## config.mk

```make
export PLATFORM = ihp-sg13g2
export DESIGN_NAME = nv_ram_rwsp_160x16
export DESIGN_NICKNAME = d
export VERILOG_FILES = /design/src/rtl/nv_ram_rwsp_160x16_pkg.sv /design/src/rtl/nv_ram_array_160x16.sv /design/src/rtl/nv_ram_rwsp_160x16.sv
export SDC_FILE = /design/constraint.sdc
export NUM_CORES = 2
export LEC_CHECK = 0
export CAP_MARGIN = 20
export CELL_PAD_IN_SITES_DETAIL_PLACEMENT = 1
export CELL_PAD_IN_SITES_GLOBAL_PLACEMENT = 1
export CORE_AREA = 20 20 690 693
export DETAILED_ROUTE_END_ITERATION = 8
export DIE_AREA = 0 0 710 713
export DONT_BUFFER_PORTS = 1
export PLACE_DENSITY_LB_ADDON = 0.25
export SLEW_MARGIN = 20
export SYNTH_ARGS = -nofsm -noshare
export SYNTH_HDL_FRONTEND = slang
export SYNTH_SLANG_ARGS = --single-unit
```

## constraint.sdc

```tcl
create_clock -name nvdla_core_clk_mgated -period 1.8 [get_ports nvdla_core_clk_mgated]
set_input_delay 0.18 -clock nvdla_core_clk_mgated [delete_from_list [all_inputs] [get_ports nvdla_core_clk_mgated]]
set_output_delay 0.18 -clock nvdla_core_clk_mgated [all_outputs]
set_load 0.005 [all_outputs]
```

## src/rtl/nv_ram_rwsp_160x16_pkg.sv

```systemverilog
// Shared geometry and address helpers for the 160x16 read/write scratch RAM.
package nv_ram_rwsp_160x16_pkg;

  localparam int RAM_DEPTH    = 160;
  localparam int RAM_WIDTH    = 16;
  localparam int RAM_AW       = 8;
  localparam int RAM_LAST_ADR = 159;

  typedef logic [RAM_AW-1:0]    ram_adr_t;
  typedef logic [RAM_WIDTH-1:0] ram_word_t;

  // The 8-bit address space is wider than the array; anything above the
  // last entry is treated as "no such word".
  function automatic logic adr_in_range(input ram_adr_t adr);
    return (adr <= RAM_AW'(RAM_LAST_ADR));
  endfunction

endpackage

```

## src/rtl/nv_ram_array_160x16.sv

```systemverilog
// Plain storage array: registered write, asynchronous read, no reset.
// Callers are responsible for keeping addresses in range.
module nv_ram_array_160x16
  import nv_ram_rwsp_160x16_pkg::*;
(
  input  logic      nvdla_core_clk_mgated,
  input  logic      we_i,
  input  ram_adr_t  wa_i,
  input  ram_word_t di_i,
  input  ram_adr_t  ra_i,
  output ram_word_t rdata_o
);

  ram_word_t mem_q [0:RAM_DEPTH-1];

  // Store the incoming word on a qualified write; contents survive reset.
  always_ff @(posedge nvdla_core_clk_mgated) begin
    if (we_i) begin
      mem_q[wa_i] <= di_i;
    end
  end

  // Combinational read returns the pre-edge contents, which is what gives
  // read-before-write behaviour when read and write hit the same entry.
  assign rdata_o = mem_q[ra_i];

endmodule

```

## src/rtl/nv_ram_rwsp_160x16.sv

```systemverilog
// 160x16 RAM with one write port and a two-stage pipelined read port:
// re captures a word into rd_q, ore moves rd_q into the dout register.
module nv_ram_rwsp_160x16
  import nv_ram_rwsp_160x16_pkg::*;
#(
  parameter logic FORCE_CONTENTION_ASSERTION_RESET_ACTIVE = 1'b0
) (
  input  logic        nvdla_core_clk_mgated,
  input  logic        nvdla_core_rstn,
  input  logic [31:0] pwrbus_ram_pd,
  input  logic [7:0]  wa,
  input  logic        we,
  input  logic [15:0] di,
  input  logic [7:0]  ra,
  input  logic        re,
  input  logic        ore,
  output logic [15:0] dout
);

  ram_word_t rd_q, rd_d;
  ram_word_t dout_q, dout_d;
  ram_word_t arr_rdata;
  logic      wa_ok, ra_ok, wr_en;

  // Power-down bus is reserved: kept as a port, deliberately unused.
  logic unused_pwrbus;
  assign unused_pwrbus = ^pwrbus_ram_pd;

  assign wa_ok = adr_in_range(wa);
  assign ra_ok = adr_in_range(ra);
  assign wr_en = we & wa_ok;

  nv_ram_array_160x16 u_array (
    .nvdla_core_clk_mgated (nvdla_core_clk_mgated),
    .we_i                  (wr_en),
    .wa_i                  (wa),
    .di_i                  (di),
    .ra_i                  (ra),
    .rdata_o               (arr_rdata)
  );

  // Next-state for both read stages; ore always sees the pre-edge rd_q so
  // re and ore together advance the pipeline by one word.
  always_comb begin
    rd_d   = rd_q;
    dout_d = dout_q;
    if (re) begin
      rd_d = ra_ok ? arr_rdata : '0;
    end
    if (ore) begin
      dout_d = rd_q;
    end
  end

  // Read pipeline registers; asynchronous reset clears any pending read.
  always_ff @(posedge nvdla_core_clk_mgated or negedge nvdla_core_rstn) begin
    if (!nvdla_core_rstn) begin
      rd_q   <= '0;
      dout_q <= '0;
    end else begin
      rd_q   <= rd_d;
      dout_q <= dout_d;
    end
  end

  assign dout = dout_q;

  // Simulation-only warning when a read and a write hit the same entry on
  // one edge; the client can mask it when it ignores that read.
  always_ff @(posedge nvdla_core_clk_mgated) begin
    if (FORCE_CONTENTION_ASSERTION_RESET_ACTIVE == 1'b0 && nvdla_core_rstn) begin
      assert (!(wr_en && re && (wa == ra)))
        else $error("nv_ram_rwsp_160x16: read/write contention at address %0d", ra);
    end
  end

endmodule

```

## ihp-sg13g2_excerpts/config.mk

```make
# Excerpt of ihp-sg13g2/config.mk
# The design's config.mk overrides what is set with ?=.
export DONT_USE_CELLS += \
sg13g2_lgcp_1 \
sg13g2_sighold \
sg13g2_slgcp_1 \
sg13g2_dfrbp_2
export CORE_MARGIN ?= 17.5
export PLACE_DENSITY ?= 0.65
export MIN_ROUTING_LAYER    ?= Metal2
export MAX_ROUTING_LAYER    ?= Metal5
```

## ihp-sg13g2_excerpts/tech.lef

```lef
# Excerpt of ihp-sg13g2/lef/sg13g2_tech.lef
LAYER Metal2
  TYPE ROUTING ;
  DIRECTION VERTICAL ;
  PITCH 0.48 ;
  WIDTH 0.20 ;
END Metal2
LAYER Metal3
  TYPE ROUTING ;
  DIRECTION HORIZONTAL ;
  PITCH 0.42 ;
  WIDTH 0.20 ;
END Metal3
LAYER Metal4
  TYPE ROUTING ;
  DIRECTION VERTICAL ;
  PITCH 0.48 ;
  WIDTH 0.20 ;
END Metal4
LAYER Metal5
  TYPE ROUTING ;
  DIRECTION HORIZONTAL ;
  PITCH 0.42 ;
  WIDTH 0.20 ;
END Metal5
# Excerpt of ihp-sg13g2/lef/sg13g2_stdcell.lef
SITE CoreSite
  CLASS CORE ;
  SIZE 0.48 BY 3.78 ;
END CoreSite
```

## ihp-sg13g2_excerpts/setRC.tcl

```tcl
# Excerpt of ihp-sg13g2/setRC.tcl
# Resistance in kohm and capacitance in pF, per um of wire. Final timing uses extracted values instead.
set_layer_rc -layer Metal2 -resistance 2.53519E-03 -capacitance 1.69121E-04
set_layer_rc -layer Metal3 -resistance 1.54329E-03 -capacitance 1.82832E-04
set_layer_rc -layer Metal4 -resistance 6.31424E-04 -capacitance 1.66454E-04
set_layer_rc -layer Metal5 -resistance 6.84051E-04 -capacitance 8.57431E-05
set_wire_rc -signal -resistance 2.07259E-03 -capacitance 1.73072E-04
set_wire_rc -clock -resistance 2.48603E-03 -capacitance 1.44812E-04
```

## ihp-sg13g2_excerpts/cells.lib

```liberty
/* An excerpt, not the whole library; the values are those that the flow read. It holds, for a
   selection of cell families, the type with the most total area after synthesis. Some cells of the
   worst setup path after layout are included. Some of that path's arcs have their delay table, with
   only the index points near the path's slews and loads. The other tables are samples, cut to their
   first index points. Everything else is left out. */
/* ihp-sg13g2/lib/sg13g2_stdcell_typ_1p20V_25C.lib */
library (sg13g2_stdcell_typ_1p20V_25C) {
  delay_model : table_lookup;
  capacitive_load_unit (1,pf);
  leakage_power_unit : "1pW";
  time_unit : "1ns";
  voltage_unit : "1V";
  nom_temperature : 25;
  nom_voltage : 1.2;
  operating_conditions (sg13g2_stdcell_typ_1p20V_25C) {
    process : 1;
    temperature : 25;
    voltage : 1.2;
  }
  power_lut_template (POWER_7x7ds1) {
    variable_1 : input_transition_time;
    variable_2 : total_output_net_capacitance;
  }
  lu_table_template (TIMING_DELAY_7x7ds1) {
    variable_1 : input_net_transition;
    variable_2 : total_output_net_capacitance;
  }
  power_lut_template (passive_POWER_7x1ds1) {
    variable_1 : input_transition_time;
  }
  cell (sg13g2_a21oi_2) {
    area : 14.5152;
    pin (Y) {
      direction : "output";
      function : "!((A1*A2)+B1)";
      timing () {
        related_pin : "A2";
        timing_sense : negative_unate;
        timing_type : combinational;
        cell_fall (TIMING_DELAY_7x7ds1) {
          index_1 ("0.0186, 0.0966");
          index_2 ("0.001, 0.0468");
          values ( \
            "0.0407251, 0.137925", \
            "0.0687005, 0.175312" \
          );
        }
      }
    }
    pin (A1) {
      direction : "input";
      capacitance : 0.00581304;
    }
    pin (A2) {
      direction : "input";
      capacitance : 0.00608028;
    }
    pin (B1) {
      direction : "input";
      capacitance : 0.00564011;
    }
  }
  cell (sg13g2_buf_4) {
    area : 14.5152;
    pin (X) {
      direction : "output";
      function : "A";
      timing () {
        related_pin : "A";
        timing_sense : positive_unate;
        timing_type : combinational;
        cell_fall (TIMING_DELAY_7x7ds1) {
          index_1 ("0.3294, 0.6408, 1.263");
          index_2 ("0.001, 0.0936");
          values ( \
            "0.159644, 0.231784", \
            "0.206049, 0.287523", \
            "0.260422, 0.356317" \
          );
        }
      }
    }
    pin (A) {
      direction : "input";
      capacitance : 0.00370215;
    }
  }
  cell (sg13g2_buf_8) {
    area : 23.5872;
    cell_leakage_power : 692.69;
    pin (X) {
      direction : "output";
      function : "A";
      timing () {
        related_pin : "A";
        timing_sense : positive_unate;
        timing_type : combinational;
        cell_fall (TIMING_DELAY_7x7ds1) {
          index_1 ("0.0186, 0.0966");
          index_2 ("0.001, 0.1872");
          values ( \
            "0.0630408, 0.128584", \
            "0.100198, 0.166951" \
          );
        }
      }
    }
    pin (A) {
      direction : "input";
      capacitance : 0.00856578;
    }
  }
  cell (sg13g2_dfrbpq_1) {
    area : 48.9888;
    cell_leakage_power : 510.516;
    pin (Q) {
      direction : "output";
      function : "IQ";
    }
    pin (CLK) {
      direction : "input";
      capacitance : 0.00276968;
      internal_power () {
        rise_power (passive_POWER_7x1ds1) {
          index_1 ("0.0186, 0.0966");
          values ( \
            "0.0110468, 0.0106605" \
          );
        }
      }
    }
    pin (D) {
      direction : "input";
      capacitance : 0.00141962;
    }
    pin (RESET_B) {
      direction : "input";
      capacitance : 0.00508666;
    }
    ff (IQ,IQN) {
      clear : "RESET_B'";
      clocked_on : "CLK";
      next_state : "D";
    }
  }
  cell (sg13g2_mux2_1) {
    area : 18.144;
    cell_leakage_power : 246.339;
    pin (X) {
      direction : "output";
      function : "(!S*A0)+(S*A1)";
      internal_power () {
        related_pin : "S";
        rise_power (POWER_7x7ds1) {
          index_1 ("0.0186, 0.0966");
          index_2 ("0.001, 0.0234, 0.039");
          values ( \
            "0.00907677, 0.00945737, 0.00948487", \
            "0.00898543, 0.00934673, 0.00940513" \
          );
        }
      }
    }
    pin (A0) {
      direction : "input";
      capacitance : 0.00278055;
    }
    pin (A1) {
      direction : "input";
      capacitance : 0.00288461;
    }
    pin (S) {
      direction : "input";
      capacitance : 0.00505031;
    }
  }
  cell (sg13g2_mux4_1) {
    area : 38.1024;
    pin (X) {
      direction : "output";
      function : "(A0*(!S0*!S1))+(A1*(S0*!S1))+(A2*(!S0*S1))+(A3*(S0*S1))";
      timing () {
        related_pin : "A2";
        timing_sense : positive_unate;
        timing_type : combinational;
        cell_fall (TIMING_DELAY_7x7ds1) {
          index_1 ("0.0186, 0.0966, 0.174");
          index_2 ("0.039, 0.0648");
          values ( \
            "0.290518, 0.351305", \
            "0.322916, 0.383259", \
            "0.348543, 0.40936" \
          );
        }
      }
    }
    pin (A0) {
      direction : "input";
      capacitance : 0.0027824;
    }
    pin (A1) {
      direction : "input";
      capacitance : 0.00275974;
    }
    pin (A2) {
      direction : "input";
      capacitance : 0.00278105;
    }
    pin (A3) {
      direction : "input";
      capacitance : 0.00284281;
    }
    pin (S0) {
      direction : "input";
      capacitance : 0.00824878;
    }
    pin (S1) {
      direction : "input";
      capacitance : 0.00501805;
    }
  }
  cell (sg13g2_nand2_2) {
    area : 10.8864;
    pin (Y) {
      direction : "output";
      function : "!(A*B)";
      timing () {
        related_pin : "A";
        timing_sense : negative_unate;
        timing_type : combinational;
        cell_rise (TIMING_DELAY_7x7ds1) {
          index_1 ("0.0966, 0.174, 0.3294");
          index_2 ("0.001, 0.0468");
          values ( \
            "0.0389719, 0.129352", \
            "0.0479238, 0.162963", \
            "0.0586559, 0.215349" \
          );
        }
      }
    }
    pin (A) {
      direction : "input";
      capacitance : 0.00559162;
    }
    pin (B) {
      direction : "input";
      capacitance : 0.00571313;
    }
  }
  cell (sg13g2_nand4_1) {
    area : 10.8864;
    pin (Y) {
      direction : "output";
      function : "!(A*B*C*D)";
      timing () {
        related_pin : "A";
        timing_sense : negative_unate;
        timing_type : combinational;
        cell_fall (TIMING_DELAY_7x7ds1) {
          index_1 ("0.0186, 0.0966");
          index_2 ("0.0234, 0.039");
          values ( \
            "0.23621, 0.358715", \
            "0.269501, 0.392465" \
          );
        }
      }
    }
    pin (A) {
      direction : "input";
      capacitance : 0.00287103;
    }
    pin (B) {
      direction : "input";
      capacitance : 0.00301034;
    }
    pin (C) {
      direction : "input";
      capacitance : 0.00302907;
    }
    pin (D) {
      direction : "input";
      capacitance : 0.00299934;
    }
  }
  cell (sg13g2_o21ai_1) {
    area : 9.072;
    cell_leakage_power : 126.64;
    pin (Y) {
      direction : "output";
      function : "!((A1+A2)*B1)";
      timing () {
        related_pin : "A2";
        timing_sense : negative_unate;
        timing_type : combinational;
        cell_rise (TIMING_DELAY_7x7ds1) {
          index_1 ("0.0186, 0.0966");
          index_2 ("0.001, 0.0234");
          values ( \
            "0.0584838, 0.216364", \
            "0.0878974, 0.251992" \
          );
        }
      }
    }
    pin (A1) {
      direction : "input";
      capacitance : 0.00337155;
    }
    pin (A2) {
      direction : "input";
      capacitance : 0.0033406;
    }
    pin (B1) {
      direction : "input";
      capacitance : 0.00320963;
    }
  }
}
```

# The excerpt's cells in the synthesized netlist
# synth_cell_usage
cell	n	area_um2
dfrbpq_1	2592	126979.0
mux2_1	2699	48970.7
mux4_1	659	25109.5
buf_8	257	6061.9
buf_4	222	3222.4
o21ai_1	176	1596.7
nand4_1	25	272.2
nand2_2	1	10.9
types not in the excerpt (29)	1186	11427.4
all cells	7817	223650.5

# Cell delays on the worst setup path of the routed design
# Loads are pin plus wire capacitance. Wire resistance can move a delay away from a plain table lookup.
# layout_path_start
path_kind	input to register
input_arrival_ns	0.1800
# layout_arcs
cell	pins	edge_in_out	input_wire_delay_ns	input_transition_ns	output_load_pF	arc_delay_ns
buf_16	A->X	fall->fall	0.0589	0.1179	0.0363	0.1133
buf_16	A->X	fall->fall	0.0004	0.0261	0.0530	0.0752
buf_16	A->X	fall->fall	0.0033	0.0259	0.0229	0.0704
buf_16	A->X	fall->fall	0.0004	0.0205	0.0480	0.0719
buf_16	A->X	fall->fall	0.0025	0.0246	0.0755	0.0780
buf_16	A->X	fall->fall	0.0014	0.0293	0.0609	0.0786
buf_16	A->X	fall->fall	0.0004	0.0269	0.0473	0.0751
buf_16	A->X	fall->fall	0.0011	0.0246	0.0358	0.0720
buf_1	A->X	fall->fall	0.0004	0.0226	0.0121	0.0817
buf_8	A->X	fall->fall	0.0002	0.0460	0.0214	0.0832
mux4_1	S0->X	fall->rise	0.0005	0.0242	0.0068	0.1994
a21oi_2	A2->Y	rise->fall	0.0000	0.0516	0.0235	0.1020
mux4_1	A2->X	fall->fall	0.0008	0.1035	0.0426	0.3325
nand2_2	A->Y	fall->rise	0.0025	0.1523	0.0072	0.0599
nand4_1	A->Y	rise->fall	0.0001	0.0478	0.0372	0.3565
buf_4	A->X	fall->fall	0.0016	0.4242	0.0062	0.1779
o21ai_1	A2->Y	fall->rise	0.0001	0.0387	0.0019	0.0722
# layout_capture
t_arrival_ns	2.3547
t_required_ns	2.1485
path_slack_ns	-0.2062

==> flow_metrics.tcl <==
set metrics [dict create \
    status "complete, but fails checks" \
    violations "negative hold slack, max-fanout violations, negative setup slack" \
    critPathKind "in -> reg" \
    fillCellCount 23887 \
    total_leakage_power_nw 12400 \
    dp.cells 10658 \
    first_pass_iters 4 \
    drtIter0Drc 3898 \
    clockBufferDepth 4 \
    clkTransAtPathRegs_ns 0.03 \
    ios 85 \
    critPathArrivalTime_ns 2.35 \
    drive_gt1_share_pct 12.3 \
    cts_buffers 405 \
    cts_tree "done" \
    crit_required_ns 2.15 \
    grtUsageTotal_pct 12.7 \
    maxSlewViolCount 0 \
    post_drt_wl_per_cell_um 46.4 \
    clock_sinks 2592 \
    yosysWarnings 1 \
    antenna_found_initial 18 \
    via_per_inst 6.43 \
    placed_area_sq_mm 0.244 \
    setup-violations-final 20 \
    multi_input_area_sq_mm 0.0826 \
    start_util_pct 49.9 \
    setup_slack_ns -0.206 \
    power.total_mw 142 \
    fp.dieW_um 710 \
    synth_cell_type_count 37 \
    drc 0 \
    powerDensity_mw_per_mm2 531 \
    r2r.worst_path.cells 10 \
    dp_hpwl_um 358000 \
    ys_dominant_reg_cell "dfrbpq_1" \
    drv_fanout 2 \
    relSlewSlack_pct 70.5 \
    final_cells 11353 \
    syn_avg_cell_area_sq_um 28.6 \
    yosysTopAreaCell "dfrbpq_1" \
    seqCellArea_sq_mm 0.127 \
    rsz0062_at_grt "true" \
    min_path_cells 1 \
    hold_viol_final 234 \
    ant_nets 0 \
    nets 11340 \
    grt_pass1_wl_um 730000 \
    die_area_sq_mm 0.506 \
    synth_cells 7817 \
    std_cell_rows 177 \
    core_area_sq_mm 0.448 \
    io_buffers 0 \
    syn_area_sq_mm 0.224 \
    hold_slack_ns -0.0610 \
    synthTopCellsByArea "dfrbpq_1 (57%), mux2_1 (22%), mux4_1 (11%)" \
    grt_max_degree 192 \
    drt-total-wl_um 527000 \
    yosysTopAreaCellShare_pct 56.8 \
    postLayoutCoreUtil_pct 59.7 \
    fin_crit_sh_pct 111 \
    synth_seq_cells 2592 \
    grt_overflow_total 0 \
    end_kind "flip-flop" \
    syn_to_final_growth_pct 19.7 \
    clkLatencyLatePin_ns 0.48 \
    startpoint_type "input pin" \
    final_cell_area_sq_mm 0.268 \
    die_h_um 713 \
    num_vias 73011 \
    vdd_ir_drop_max_mv 11.9 \
    first_global_vias 79487 \
    critPathMaxFanout 82 \
    gp_congestion 0.479 \
    max_freq_mhz 498 \
    min_path_type "in -> reg" \
    maxCapViolations 0 \
    tightestPinTransition_ns 0.739 \
    clockRootBuffer "buf_16" \
    tap_cells 0 \
    ys_seq_area_share_pct 56.8 \
    min_period_ns 2.01 \
    skew_ns 0.0226 \
    htreeDepth 6 \
]
-- cell families after synthesis --
kind of cell | count (synthesis) | synth area share (%)
buffers and inverters | 958 | 6.32
muxes | 3358 | 33.1
AOI/OAI and AO/OA | 314 | 1.48
and+or+nand+nor | 594 | 2.30
DFF | 2592 | 56.8
other | 1 | 0.00325
-- worst paths after layout --
kind / start / slack (ns) / to
max: ra[2] / -0.21 / rd_q[10]$_DFFE_PN0P_
min: di[10] / -0.06 / u_array.mem_q[36][10]$_DFFE_PP_
max reg2reg: u_array.mem_q[21][1]$_DFFE_PP_ / -0.04 / rd_q[1]$_DFFE_PN0P_
min reg2reg: u_array.mem_q[28][14]$_DFFE_PP_ / 0.31 / u_array.mem_q[28][14]$_DFFE_PP_
max in group asynchronous: nvdla_core_rstn / 0.64 / dout[4]$_DFFE_PN0P_
min in group asynchronous: nvdla_core_rstn / 0.60 / dout[1]$_DFFE_PN0P_
-- cell usage in the layout (no fill, tap or decap), types with 66 or more instances in the layout --
master	netlist	routed
a221oi_1	66	66
buf_4	222	255
nand2b_1	124	124
o21ai_1	176	176
tiehi	1	2560
buf_1	327	504
antennanp	0	72
nor2_1	143	138
mux2_1	2699	2699
mux4_1	659	659
buf_2	110	278
dfrbpq_1	2592	2592
buf_8	257	315
nand2_1	128	125
buf_16	31	466
-- synthesized netlist by cell type (6+ instances only) --
master / count
mux2_1: 2699
dfrbpq_1: 2592
mux4_1: 659
buf_1: 327
buf_8: 257
buf_4: 222
o21ai_1: 176
nor2_1: 143
nand2_1: 128
nand2b_1: 124
buf_2: 110
a221oi_1: 66
a22oi_1: 40
nor3_1: 36
buf_16: 31
nor2_2: 30
a21oi_1: 26
nand4_1: 25
nand3_1: 23
and2_1: 20
nor2b_1: 20
nor4_1: 13
or2_1: 12
inv_1: 7
a21o_1: 6
-- report_power, final --
part           switching (mW)  internal, mW
Sequential               1.07          81.8
Combinational            3.36          4.25
Clock                    17.9          33.7
-- stage by stage --
step	worst slack [ns]	setup TNS, ns
floorplan	0.426	0
global placement	-2.37	-33.47
detailed placement	-2.55	-45.29
CTS	-0.202	-1.78
global route	-0.328	-3.97
finish	-0.206	-1.40
-- state kept, by name (all words and copies together), names as in the netlist --
name / count
dout: 16
rd_q: 16
u_array.mem_q: 2560
-- area by class of cell --
class	instances	area share [%]
clock buffer	417	7.07
tie	2560	6.94
antenna	72	0.146
sequential	2592	47.4
timing repair buffer	1435	7.50
inverter	11	0.0312
multi-input combinational	4266	30.9
-- worst max-delay path, cell delays in order --
cell and delay [ns]:
buf_16 0.11, buf_16 0.08, buf_16 0.07, buf_16 0.07, buf_16 0.08, buf_16 0.08
buf_16 0.08, buf_16 0.07, buf_1 0.08, buf_8 0.08, mux4_1 0.20, a21oi_2 0.10
mux4_1 0.33, nand2_2 0.06, nand4_1 0.36, buf_4 0.18, o21ai_1 0.07
-- timing repair --
item,CTS,global route
pin swaps,42,37
hold buffers,32,2
gates resized for setup,300,44
setup endpoints to repair,16,40
setup buffers,24,15
hold endpoints to repair,680,5
-- per-layer routing --
layer	wire length (um)	vias to the layer above	global-route usage, %
Metal2	278000	35627	30.3
Metal4	12200	117	0.362
Metal3	236000	1309	21.1
Metal1	-	35958	-
Metal5	984	-	0
Note: power is estimated with default switching activity, not from simulation.
